### config.mk
export PLATFORM = asap7
export DESIGN_NAME = seg7_scan_driver
export DESIGN_NICKNAME = d
export VERILOG_FILES = /design/src/rtl/seg7_scan_driver.sv
export SDC_FILE = /design/constraint.sdc
export NUM_CORES = 1
export LEC_CHECK = 0
export ABC_AREA = 1
export BUFFER_PORTS_ARGS = -buffer_cell BUFx2_ASAP7_75t_R
export CAP_MARGIN = 10
export CELL_PAD_IN_SITES_DETAIL_PLACEMENT = 1
export CELL_PAD_IN_SITES_GLOBAL_PLACEMENT = 1
export CORE_MARGIN = 1
export CORE_UTILIZATION = 35
export CORNER = TC
export CTS_CLUSTER_SIZE = 10
export DETAILED_ROUTE_END_ITERATION = 16
export GPL_TIMING_DRIVEN = 0
export PLACE_DENSITY_LB_ADDON = 0.1
export SLEW_MARGIN = 20
export SYNTH_ARGS = -nofsm -noshare
export SYNTH_HDL_FRONTEND = slang
export SYNTH_SLANG_ARGS = --single-unit
### constraint.sdc
# times in ps, capacitances in fF
create_clock -name clk -period 990 [get_ports clk]
set_input_delay 198 -clock clk [delete_from_list [all_inputs] [get_ports clk]]
set_output_delay 198 -clock clk [all_outputs]
set_load 1 [all_outputs]
### src/rtl/seg7_scan_driver.sv
// seg7_scan_driver: time-multiplexed seven-segment scan driver.
// Scans NUM_DIGITS digits one slot at a time, decodes each nibble to
// active-low segments, blanks the first part of every slot to suppress
// ghosting, and snapshots its inputs once per frame so a scan never tears.
module seg7_scan_driver #(
  parameter int NUM_DIGITS   = 8,
  parameter int DATA_WIDTH   = 32,
  parameter int SCAN_DIV     = 50000,
  parameter int BLANK_CYCLES = 500
) (
  input  logic                  clk,
  input  logic                  rst,
  input  logic [DATA_WIDTH-1:0] i_hex,
  input  logic [NUM_DIGITS-1:0] i_digit_en,
  input  logic [NUM_DIGITS-1:0] i_dp,
  output logic [6:0]            o_seg,
  output logic                  o_dp,
  output logic [NUM_DIGITS-1:0] o_an,
  output logic                  o_frame_start
);

  localparam int CW = $clog2(SCAN_DIV);
  localparam int IW = (NUM_DIGITS > 1) ? $clog2(NUM_DIGITS) : 1;

  typedef enum logic {
    PH_BLANK,
    PH_DRIVE
  } phase_e;

  logic [CW-1:0]         cnt;
  logic [IW-1:0]         idx;
  logic [DATA_WIDTH-1:0] shadow_hex;
  logic [NUM_DIGITS-1:0] shadow_en;
  logic [NUM_DIGITS-1:0] shadow_dp;

  logic                  slot_end;
  logic                  last_digit;
  logic                  frame_edge;
  phase_e                phase;
  logic [3:0]            nibble;
  logic [6:0]            seg_dec;
  logic [NUM_DIGITS-1:0] an_next;
  logic [6:0]            seg_next;
  logic                  dp_next;

  // Slot/frame position flags and the phase of the slot being emitted.
  // The first cycle of every slot is always blank so anodes never switch
  // directly from one digit to the next, even with BLANK_CYCLES = 0.
  always_comb begin
    slot_end   = (int'(cnt) == SCAN_DIV - 1);
    last_digit = (int'(idx) == NUM_DIGITS - 1);
    frame_edge = (cnt == '0) && (idx == '0);
    if ((cnt == '0) || (int'(cnt) < BLANK_CYCLES) || !shadow_en[idx]) begin
      phase = PH_BLANK;
    end else begin
      phase = PH_DRIVE;
    end
  end

  // Hex-to-segment decode, active-low, gfedcba.
  always_comb begin
    nibble = shadow_hex[{idx, 2'b00} +: 4];
    // NOTE: every combinational output gets a value on every path (here via
    // the default arm) so no latch is inferred.
    case (nibble)
      4'h0:    seg_dec = 7'h40;
      4'h1:    seg_dec = 7'h79;
      4'h2:    seg_dec = 7'h24;
      4'h3:    seg_dec = 7'h30;
      4'h4:    seg_dec = 7'h19;
      4'h5:    seg_dec = 7'h12;
      4'h6:    seg_dec = 7'h02;
      4'h7:    seg_dec = 7'h78;
      4'h8:    seg_dec = 7'h00;
      4'h9:    seg_dec = 7'h10;
      4'hA:    seg_dec = 7'h08;
      4'hB:    seg_dec = 7'h03;
      4'hC:    seg_dec = 7'h46;
      4'hD:    seg_dec = 7'h21;
      4'hE:    seg_dec = 7'h06;
      default: seg_dec = 7'h0E;
    endcase
  end

  // Next output values: all-off in BLANK, selected digit in DRIVE.
  always_comb begin
    an_next  = '1;
    seg_next = 7'h7F;
    dp_next  = 1'b1;
    if (phase == PH_DRIVE) begin
      an_next  = ~(NUM_DIGITS'(1) << idx);
      seg_next = seg_dec;
      dp_next  = ~shadow_dp[idx];
    end
  end

  // Slot counter and digit index.
  // NOTE: sequential state uses non-blocking assignments so every register
  // samples pre-edge values regardless of statement order.
  always_ff @(posedge clk or posedge rst) begin
    if (rst) begin
      cnt <= '0;
      idx <= '0;
    end else if (slot_end) begin
      cnt <= '0;
      idx <= last_digit ? '0 : idx + 1'b1;
    end else begin
      cnt <= cnt + 1'b1;
    end
  end

  // Once-per-frame input snapshot.
  always_ff @(posedge clk or posedge rst) begin
    if (rst) begin
      shadow_hex <= '0;
      shadow_en  <= '0;
      shadow_dp  <= '0;
    end else if (frame_edge) begin
      shadow_hex <= i_hex;
      shadow_en  <= i_digit_en;
      shadow_dp  <= i_dp;
    end
  end

  // Registered outputs; asynchronous reset forces the display dark at once.
  always_ff @(posedge clk or posedge rst) begin
    if (rst) begin
      o_an          <= '1;
      o_seg         <= 7'h7F;
      o_dp          <= 1'b1;
      o_frame_start <= 1'b0;
    end else begin
      o_an          <= an_next;
      o_seg         <= seg_next;
      o_dp          <= dp_next;
      o_frame_start <= frame_edge;
    end
  end

endmodule

# Yosys cells after proc, flatten, opt, wreduce, memory -nomap -nowiden
# Memory sizes are Yosys's and may differ from the RTL's.
# Cells that the tools add are included.
# word_totals
regBits	84
rom_bits	112
out_inout_bits	17
elab_cells	35
n_memories	1
# mem_list
memory	depth	width	rd	rd_clocked_by_memory_dff	wr	line	rtl
(name not given)	16	7	1	0	0	65	case (nibble)
# op_classes
n_addsub	2
n_lt_le_gt_ge	2
n_eq_ne	2
n_shift	2
n_mux	9
n_bitwise	2
n_reduce_logical	6
# ops
cell	count
variable part select 32 x 6 -> 4 bit	1
adder 16 x 1 -> 16 bit (second input constant)	1
== test 16 x 15 -> 1 bit (second input constant)	1
zero test 16 bit	1
< comparator 16 x 9 -> 1 bit (second input constant)	1
two-way mux 16 bit	1
two-way mux 8 bit	1
inverter 8 bit	1
left shift 1 x 3 -> 8 bit (first input constant)	1
two-way mux 7 bit	1
binary-select mux 1 bit (select 3 bit)	2
< comparator 3 x 4 -> 1 bit (second input constant)	1
adder 3 x 1 -> 3 bit (second input constant)	1
== test 3 x 1 -> 1 bit (second input constant)	1
zero test 3 bit	1
two-way mux 1 bit	3
two-way mux 3 bit	1
logical OR 1 bit	2
logical AND 1 bit	1
zero test 1 bit	1
inverter 1 bit	1

# Logic depth before layout (Yosys ltp)
# Gate-level depths: netlist (run 1).
# logic_depth
depth_word	5
depth_mapped	11
depth_no_buf	9

# Worst setup path after synthesis (run 1)
# Ideal clock, no wire load.
# synth_path
path_kind	reg-to-reg
from	reg idx[0]
to	reg o_seg[3]
setup_ps	21.0
t_arrival_ps	261.3
required_time_ps	969.0
setup_slack_ps	707.7
stages_incl_launch_ff	12
path_buffers	2
period_less_slack_ps	282.3
cell_sequence	DFFASRHQNx1 -> BUFx12f -> INVx11 -> BUFx12f -> NOR2x2 -> OAI21x1 -> AOI21x1 -> NOR2x2 -> AOI21x1 -> AOI21x1 -> NAND2x1 -> NAND2x2
# synth_via
elab_chain_len	5
elab_cells_between_ends	7
# synth_rtl
item	line	rtl
from (decl)	31	logic [IW-1:0] idx;
from (signal assigned)	106	idx <= last_digit ? '0 : idx + 1'b1;
parallel branches: the longest is 4 deep, another holds memory (16 x 7 bit)	n/a	
two-way mux 7 bit (*)	90	if (phase == PH_DRIVE) begin
named net seg_next[3]	43	logic [6:0] seg_next;
to (signal assigned)	134	o_seg <= seg_next;
to (decl)	16	output logic [6:0] o_seg,
# Mark *: on every way through the listed nets, which the timed path passes. The select of a mux whose other input is x is not followed.
# A chain may end at the register's enable or synchronous reset.

# Worst setup path after layout (run 1)
# layout_path
from	reg o_frame_start
to	out o_frame_start
# layout_rtl
item	line	rtl
from (decl)	19	output logic o_frame_start
from (signal assigned)	136	o_frame_start <= frame_edge;
# No word-level cell between the ends.

==> impl_results.md, run 1 <==
* # IOs at 67
* Hold Slack at 52.5 ps
* Fmax at 2810 MHz
* # diodes at 0
* Initial Util at 0.353
* Arrival @ worst endpoint at 158 ps
* Post-Syn Area at 69.9 µm²
* Die Footprint at 260 µm²
* Vert. Die Dim at 16.1 µm
* Core Region at 198 µm²
* Critical Path Source Type: flop
* Worst IR Drop VDD at 0.606 mV
* Total power at 0.159 mW
* Nets at 687
* M3 WL at 750 µm
* Ys Warns at 1
* Setup WS post-layout at 634 ps
* Dpl cell area at 82.0 µm²
* Pre-CTS WS at 682 ps
* Die width at 16.1 µm
* M4 WL post-DR at 60 µm
* Area leader, netlist: DFFASRHQNx1
* CTS tree: done
* Mapped Cells at 475
* Resized Gates After CTS at 0
* Final ANT Viol Nets at 0
* # DRC at 0
* Outcome: completed
* Largest net degree at the start of global routing at 35
* CTS Sinks at 84
* Final Cell Area at 83.5 µm²
* Worst rel slew slack at 0.667
* Syn Area/Cell at 0.147 µm²
* CTS hold repair buffers at 0
* Slew @ Worst Pin at 107 ps
* Final Cycle Share at 0.359
* H-tree depth at 3
* Layout area overhead at 19.5%
* HP Class: flop to flop
* Most frequent cells in the layout: DFFASRHQNx1, TIEHIx1, NAND2x1
* Final Critical Period at 356 ps
* Initial DRC Count at 81
* Slew Limit Fails at 0
* Critical Path RT at 792 ps
* RSZ-0062 raised after global routing: false
* Final setup violation count at 0
* Max-Cap Viols at 0
* Rows at 52
* First-pass GRT wire length at 2.37 mm
* Post-DR vias/cell at 6.08
* Top cell type's share of synthesized area at 0.456
* Overflow after GRT at 0
* Latest clock arrival within the worst-skew pair at 67 ps
* Synth unique cells at 35
* CP Max Fanout at 1
* WS Path Type: flop to output pin
* Leak pwr at 64.0 nW
* Post-CTS setup buffers at 0
* CP endpoint kind: output pin
* Sequential area share after synthesis at 0.456
* Pwr Density at 1900 nW/µm²
* DR vias at 4539
* Number of global-route vias before repair at 4646
* GR Util All Layers at 0.0716
* Cell Count, Final, Fillers Out at 746
* DP Wirelength at 1.14 mm
* Share of cells above drive strength 1 at 0.322
* WL/cell at 1.98 µm
* M2 wire length at 606 µm
* Total negative slack at 0 ps
* CTS buffer count at 9
* Synth area leaders: DFFASRHQNx1, NAND2x1, OA21x2
* FF+latch count, synth at 84
* Worst clock skew at 6.58 ps
* Final core occ at 0.422
* Top sig layer: M5
* Number of buffers inserted by port buffering at 66
* WL final at 1.48 mm
* Clock Tree Root: BUFx4
* Placer Congestion at 0.526
* Clk buf depth at 2
* Endpoints failing hold at 0
* Fill cell count at 1241
* Placed Cells at 730
* Detailed Routing Iterations Pass 1 at 3
* Clock transition at path regs at 30 ps
-- state kept, by name, indices dropped and copies added (netlist names) --
| signal | cells |
|---|---|
| cnt | 16 |
| idx | 3 |
| o_an | 8 |
| o_dp | 1 |
| o_frame_start | 1 |
| o_seg | 7 |
| shadow_dp | 8 |
| shadow_en | 8 |
| shadow_hex | 32 |
-- report_power, final --
part           internal (mW)  switching (mW)
registers             0.0779         0.00305
clock network         0.0202          0.0365
logic                 0.0100          0.0113
-- critical path: stages (launching register included) --
cell	delay, ps
DFFASRHQNx1	60
INVx1	12
BUFx2	19
-- cell usage after synthesis --
| library cell | instances |
|---|---|
| NAND3x1 | 1 |
| AND5x1 | 2 |
| INVx2 | 2 |
| OA21x2 | 52 |
| AND2x2 | 6 |
| AO21x1 | 8 |
| INVx1 | 61 |
| OAI21x1 | 28 |
| BUFx16f | 1 |
| NAND2x1 | 75 |
| AOI21x1 | 27 |
| OA22x2 | 4 |
| NOR2x2 | 15 |
| INVx11 | 1 |
| OR3x1 | 8 |
| TIEHIx1 | 1 |
| AND3x1 | 15 |
| BUFx12f | 4 |
| OR4x1 | 1 |
| INVx5 | 1 |
| NAND2x2 | 4 |
| INVx4 | 1 |
| AND4x1 | 4 |
| INVx3 | 1 |
| BUFx3 | 6 |
| BUFx2 | 3 |
| AOI22x1 | 4 |
| DFFASRHQNx1 | 84 |
| NOR2x1 | 30 |
| AO21x2 | 2 |
| OAI22x1 | 4 |
| OR3x2 | 1 |
| XOR2x2 | 9 |
| AND2x4 | 1 |
| BUFx6f | 8 |
-- path summary, 6_finish.rpt --
kind	depth (start not counted)	slack, ps	startpoint	endpoint
setup reg to reg	11	683	idx[0]	o_seg[3]
hold / removal	0	53	cnt[0]	cnt[0]
max in group asynchronous	3	752	rst	o_seg[5]
min in group asynchronous	2	139	rst	cnt[5]
setup / recovery	2	634	o_frame_start	o_frame_start
hold reg to reg	0	53	cnt[0]	cnt[0]
-- kinds of logic (layout without fill, tap and decap cells) --
group	Yosys count	in the layout	share of synthesized area
buffers and inverters	89	173	0.0933
other	1	84	0.000626
AOI/OAI and AO/OA	129	129	0.206
and+or+nand+nor	163	163	0.224
xor gates and xnor gates	9	9	0.0207
DFF	84	84	0.456
-- metal layers --
metal / vias to the layer above / global-route usage
M4: 53 / 0.0165
M2: 2581 / 0.159
M3: 145 / 0.149
M7: - / 0
M6: 0 / 0
M5: 0 / 0.0240
M1: 1760 / -
-- cell type report --
type / instances / area, µm² / share of cell area
well taps: 104 / 3.03 / 0.0363
tie cells: 84 / 3.67 / 0.0440
clock buffers: 10 / 0.991 / 0.0119
plain buffers: 22 / 3.28 / 0.0393
clock inverters: 6 / 0.481 / 0.00576
flip-flops and latches: 84 / 31.8 / 0.381
repair buffers: 68 / 5.45 / 0.0653
inverters: 67 / 3.27 / 0.0391
multi-input cells: 301 / 31.5 / 0.377
(Power assumes the default switching activity.)
==> inputs of run 2 (changes only) <==
==> constraint.sdc (replaced) <==
# times in ps, capacitances in fF
create_clock -name clk -period 300 [get_ports clk]
set_input_delay 60 -clock clk [delete_from_list [all_inputs] [get_ports clk]]
set_output_delay 60 -clock clk [all_outputs]
set_load 1 [all_outputs]
==> impl_results.md, run 2 (synthesized netlist as in run 1, its figures left out) <==
* Final Cycle Share at 0.985
* Post-DR vias/cell at 6.09
* Largest registers: shadow_hex x32, cnt x16
* Overflow after GRT at 0
* Slew Limit Fails at 0
* Fmax at 3380 MHz
* Final Cell Area at 86.3 µm²
* Die Footprint at 260 µm²
* Critical Path RT at 350 ps
* Final ANT Viol Nets at 0
* Max-Cap Viols at 0
* CTS buffer count at 9
* Nets at 702
* Initial Util at 0.353
* Core Region at 198 µm²
* Crit path from: idx[0]
* R2r startpoint: idx[0]
* Largest reg by FF count: shadow_hex
* HP Class: input port to asynchronous set/reset pin
* # diodes at 0
* DR vias at 4636
* # DRC at 0
* Number of global-route vias before repair at 4669
* Pre-CTS WS at -5.05 ps
* GR Util All Layers at 0.0727
* Critical Path Source Type: flop
* First-pass GRT wire length at 2.39 mm
* Hold Slack at 6.30 ps
* Final Critical Period at 296 ps
* Clk buf depth at 2
* Endpoints failing hold at 0
* Layout area overhead at 23.6%
* Share of cells above drive strength 1 at 0.358
* Rows at 52
* R2R depth at 10
* Number of buffers inserted by port buffering at 66
* Max reg flops at 32
* Largest net degree at the start of global routing at 34
* Dpl cell area at 82.0 µm²
* Most frequent cells in the layout: DFFASRHQNx1, TIEHIx1, NAND2x1
* CP Max Fanout at 10
* CTS Sinks at 84
* CTS hold repair buffers at 0
* Final core occ at 0.436
* Pwr Density at 6320 nW/µm²
* Flop2flop setup slack at 4 ps
* WS Path Type: flop to flop
* WL final at 1.53 mm
* Total negative slack at 0 ps
* CTS tree: done
* Outcome: completed
* Worst rel slew slack at 0.721
* H-tree depth at 3
* DP Wirelength at 1.16 mm
* RSZ-0062 raised after global routing: true
* Initial DRC Count at 75
* Detailed Routing Iterations Pass 1 at 4
* WL/cell at 2.01 µm
* Die width at 16.1 µm
* Setup WS post-layout at 4.42 ps
* Worst IR Drop VDD at 2.06 mV
* CP endpoint kind: flop
* Slew @ Worst Pin at 89.1 ps
* Placer Congestion at 0.559
* # IOs at 67
* Leak pwr at 68.7 nW
* Vert. Die Dim at 16.1 µm
* Clock Tree Root: BUFx4
* Final setup violation count at 0
* Latest clock arrival within the worst-skew pair at 67 ps
* Clock transition at path regs at 29 ps
* R2R Path End: o_seg[0]
* Arrival @ worst endpoint at 346 ps
* Worst clock skew at 5.04 ps
* Setup crit end: o_seg[0]
-- run 2: metrics by stage --
| step | total power [mW] | cells |
|---|---|---|
| 3_3_place_gp | 0.342 | 728 |
| 3_5_place_dp | 0.345 | 730 |
| 6_report | 0.546 | 761 |
| 4_1_cts | 0.549 | 750 |
| 2_1_floorplan | 0.325 | 558 |
| 5_1_grt | 0.565 | 761 |
-- run 2: routing by layer --
metal  up-vias  wire (µm)  GRT usage
M5           0         62     0.0282
M2        2654        622      0.157
M3         135        796      0.154
M4          57         52     0.0138
M6           0          0          0
M7           -          0          0
M1        1790          -          -
-- run 2: report_power, final --
group	internal [mW]	switching [mW]
Combinational	0.0354	0.0386
Clock	0.0692	0.136
Sequential	0.257	0.00992
-- run 2: timing repair --
item	4_1_cts	5_1_grt
setup endpoints to repair	8	60
setup buffers	4	8
cloned	0	3
gates resized for setup	8	19
pin swaps	1	15
-- run 2: layout make-up --
cell class | instances | area (µm²)
Buffer | 22 | 3.38
Clock buffer | 9 | 0.919
Clock inverter | 7 | 0.948
Fill cell | 1259 | 112
Inverter | 67 | 3.35
Multi-Input combinational cell | 302 | 32.2
Sequential cell | 84 | 31.8
Tap cell | 104 | 3.03
Tie cell | 84 | 3.67
Timing Repair Buffer | 82 | 6.97
-- run 2: worst min path at each step --
stage           start            end  cells past startpoint
6_report          rst  shadow_hex[1]                      2
2_1_floorplan  cnt[0]         cnt[0]                      0
4_1_cts           rst  shadow_hex[1]                      2
3_3_place_gp   cnt[0]         cnt[0]                      0
5_1_grt           rst  shadow_hex[1]                      2
3_5_place_dp   cnt[0]         cnt[0]                      0
-- run 2: critical path, cell delays in order, from the launching register on --
cell and delay, ps:
DFFASRHQNx1 64, BUFx12 36, BUFx6f 27, NAND2x1 19
AOI21x1 14, OAI21x1 19, NAND2x2 20, BUFx3 24
OAI21x1 18, AOI21x1 17, OAI21x1 14
==> inputs of run 3 (changes only) <==
--- a/config.mk
+++ b/config.mk
@@ -5,7 +5,6 @@
 export SDC_FILE = /design/constraint.sdc
 export NUM_CORES = 1
 export LEC_CHECK = 0
-export ABC_AREA = 1
 export BUFFER_PORTS_ARGS = -buffer_cell BUFx2_ASAP7_75t_R
 export CAP_MARGIN = 10
 export CELL_PAD_IN_SITES_DETAIL_PLACEMENT = 1
==> impl_results.md, run 3 <==
* Outcome: finished with violations
* Violated checks: negative setup slack
* Endpoints failing hold at 0
* Fmax at 3030 MHz
* Initial Util at 0.358
* WL/cell at 2.03 µm
* Worst IR Drop VDD at 2.53 mV
* CP endpoint kind: flop
* Clk buf depth at 2
* Post-synthesis simple-gate area fraction at 0.210
* Cell Count, Final, Fillers Out at 689
* Ys flop type: DFFASRHQNx1
* CTS hold repair buffers at 0
* Final Critical Period at 330 ps
* Commonest cells post-synth: DFFASRHQNx1, NAND2x1, OA21x2
* Clock transition at path regs at 25 ps
* Max reg flops at 32
* H-tree depth at 3
* Initial DRC Count at 102
* Pre-CTS WS at -78.7 ps
* # diodes at 0
* Latest clock arrival within the worst-skew pair at 64 ps
* FF+latch count, synth at 84
* Worst clock skew at 4.40 ps
* Clock Tree Root: BUFx4
* Post-DR vias/cell at 6.27
* Max-Cap Viols at 0
* Synth unique cells at 30
* Die width at 15.2 µm
* Number of buffers inserted by port buffering at 66
* Rows at 48
* Arrival @ worst endpoint at 390 ps
* Area leader, netlist: DFFASRHQNx1
* Main combinational cell family by area after synthesis: simple AND/OR/NAND/NOR gates
* XOR/XNOR Fraction of Synth Area at 0.0289
* Placer Congestion at 0.533
* CTS Sinks at 84
* Share of cells above drive strength 1 at 0.427
* M4 WL post-DR at 97 µm
* Most frequent cell after synthesis: DFFASRHQNx1
* Largest net degree at the start of global routing at 33
* Final ANT Viol Nets at 0
* Worst rel slew slack at 0.693
* M3 WL at 687 µm
* Mapped Cells at 403
* Synth area leaders: DFFASRHQNx1, OA21x2, NAND2x1
* Compound-gate portion of the synthesized area at 0.186
* Slew Limit Fails at 0
* Layout area overhead at 30.6%
* Fill cell count at 1108
* Largest reg by FF count: shadow_hex
* Final setup violation count at 59
* WS Path Type: flop to flop
* First-pass GRT wire length at 2.21 mm
* Post-Syn Area at 61.1 µm²
* Post-synth ARST share at 1.00
* DR vias at 4319
* CP Max Fanout at 5
* Vert. Die Dim at 15.2 µm
* Ys Warns at 1
* GR Util All Layers at 0.0773
* Leak pwr at 63.5 nW
* WL final at 1.40 mm
* Core Region at 171 µm²
* CTS buffer count at 9
* Critical Path Source Type: flop
* HP Class: input port to asynchronous set/reset pin
* Pwr Density at 6990 nW/µm²
* # IOs at 67
* Adder-cell share of the synthesized area at 0
* RSZ-0062 raised after global routing: true
* DP Wirelength at 995 µm
* Critical Path RT at 360 ps
* Placed Cells at 650
* Sequential area share after synthesis at 0.521
* Detailed Routing Iterations Pass 1 at 4
* Nets at 639
* Final Cycle Share at 1.10
* Syn Area/Cell at 0.152 µm²
* Setup WS post-layout at -29.6 ps
* Slew @ Worst Pin at 98.1 ps
* Overflow after GRT at 0
* # DRC at 0
* Die Footprint at 232 µm²
* CTS tree: done
* Most frequent cells in the layout: DFFASRHQNx1, TIEHIx1, BUFx2
* Top cell type's share of synthesized area at 0.521
* Largest registers: shadow_hex x32, cnt x16
* Number of global-route vias before repair at 4226
* M2 wire length at 556 µm
[run 3: changes by cell type in the layout (fill, tap and decap cells not counted), moves of 8 or more]
| cell | change |
|---|---|
| OR2x2 | +8 |
| INVx1 | -26 |
| NOR2x2 | -19 |
| NAND2x1 | -17 |
| NOR2x1 | -19 |
| BUFx3 | +11 |
| AND2x2 | +13 |
| OR3x1 | +11 |
| OA211x2 | +10 |
| BUFx6f | +8 |
| AOI21x1 | -26 |
| AO21x1 | +12 |
| OAI21x1 | -22 |
[run 3: layout make-up]
type / count / area, µm² / area share
flip-flops and latches: 84 / 31.8 / 0.399
multi-input cells: 260 / 27.4 / 0.343
repair buffers: 92 / 7.84 / 0.0982
tie cells: 84 / 3.67 / 0.0460
plain buffers: 24 / 2.87 / 0.0360
well taps: 96 / 2.80 / 0.0351
clock buffers: 13 / 1.68 / 0.0210
inverters: 34 / 1.57 / 0.0197
clock inverters: 2 / 0.175 / 0.00219
[run 3: power breakdown]
part	internal, mW	total (mW)	switching [mW]
registers	0.257	0.265	0.00739
clock network	0.108	0.223	0.115
logic	0.0381	0.0713	0.0331
total	0.403	0.558	0.156
[run 3: repair_timing]
action | 4_1_cts | 5_1_grt
pin swaps | 11 | 15
setup buffers | 17 | 3
gates cloned | 5 | 0
endpoints found under the setup margin | 66 | 64
gates resized for setup | 33 | 12
[run 3: worst paths after layout]
kind / depth (start not counted) / end / start / slack (ps)
max in group asynchronous: 3 / o_seg[0] / rst / 194
max reg2reg: 9 / o_seg[1] / idx[1] / -30
min: 2 / shadow_dp[5] / rst / 10
max: 9 / o_seg[1] / idx[1] / -30
min reg2reg: 2 / shadow_hex[11] / shadow_hex[11] / 68
min in group clk: 2 / shadow_hex[13] / i_hex[13] / 14
[run 3: stage by stage]
| stage | hold slack, ps | TNS [ps] | total power, mW | util | cell area (µm²) |
|---|---|---|---|---|---|
| 2_1_floorplan | 60.4 | -359 | 0.322 | - | 66.0 |
| 3_3_place_gp | 66.0 | -1953 | 0.339 | 0.431 | 73.6 |
| 3_5_place_dp | 67.9 | -2005 | 0.342 | 0.435 | 74.2 |
| 4_1_cts | 8.34 | -1238 | 0.561 | 0.465 | 79.4 |
| 5_1_grt | 4.82 | -1773 | 0.578 | 0.468 | 79.9 |
| 6_report | 9.88 | -1207 | 0.558 | 0.468 | 79.9 |
[run 3: per-layer routing]
metal	global-route usage	share of wire	vias up
M7	0	0	-
M6	0	0	0
M5	0.0291	0.040	0
M4	0.0206	0.069	51
M3	0.156	0.49	187
M2	0.173	0.40	2437
M1	-	-	1644
[run 3: cells by family after synthesis]
kind of cell / count (synthesis)
XOR/XNOR: 11
buffers and inverters: 59
other: 1
flip-flops: 84
AND/OR/NAND/NOR: 143
AO/OA/AOI/OAI: 105
[run 3: critical path, cell delays in order (launching register included)]
cell and delay (ps):
DFFASRHQNx1 80, BUFx3 33, AND2x4 19, AO21x1 21, AO32x1 29, AO221x2 45, BUFx6f 26, AND3x1 20
OA21x2 24, OR3x1 28
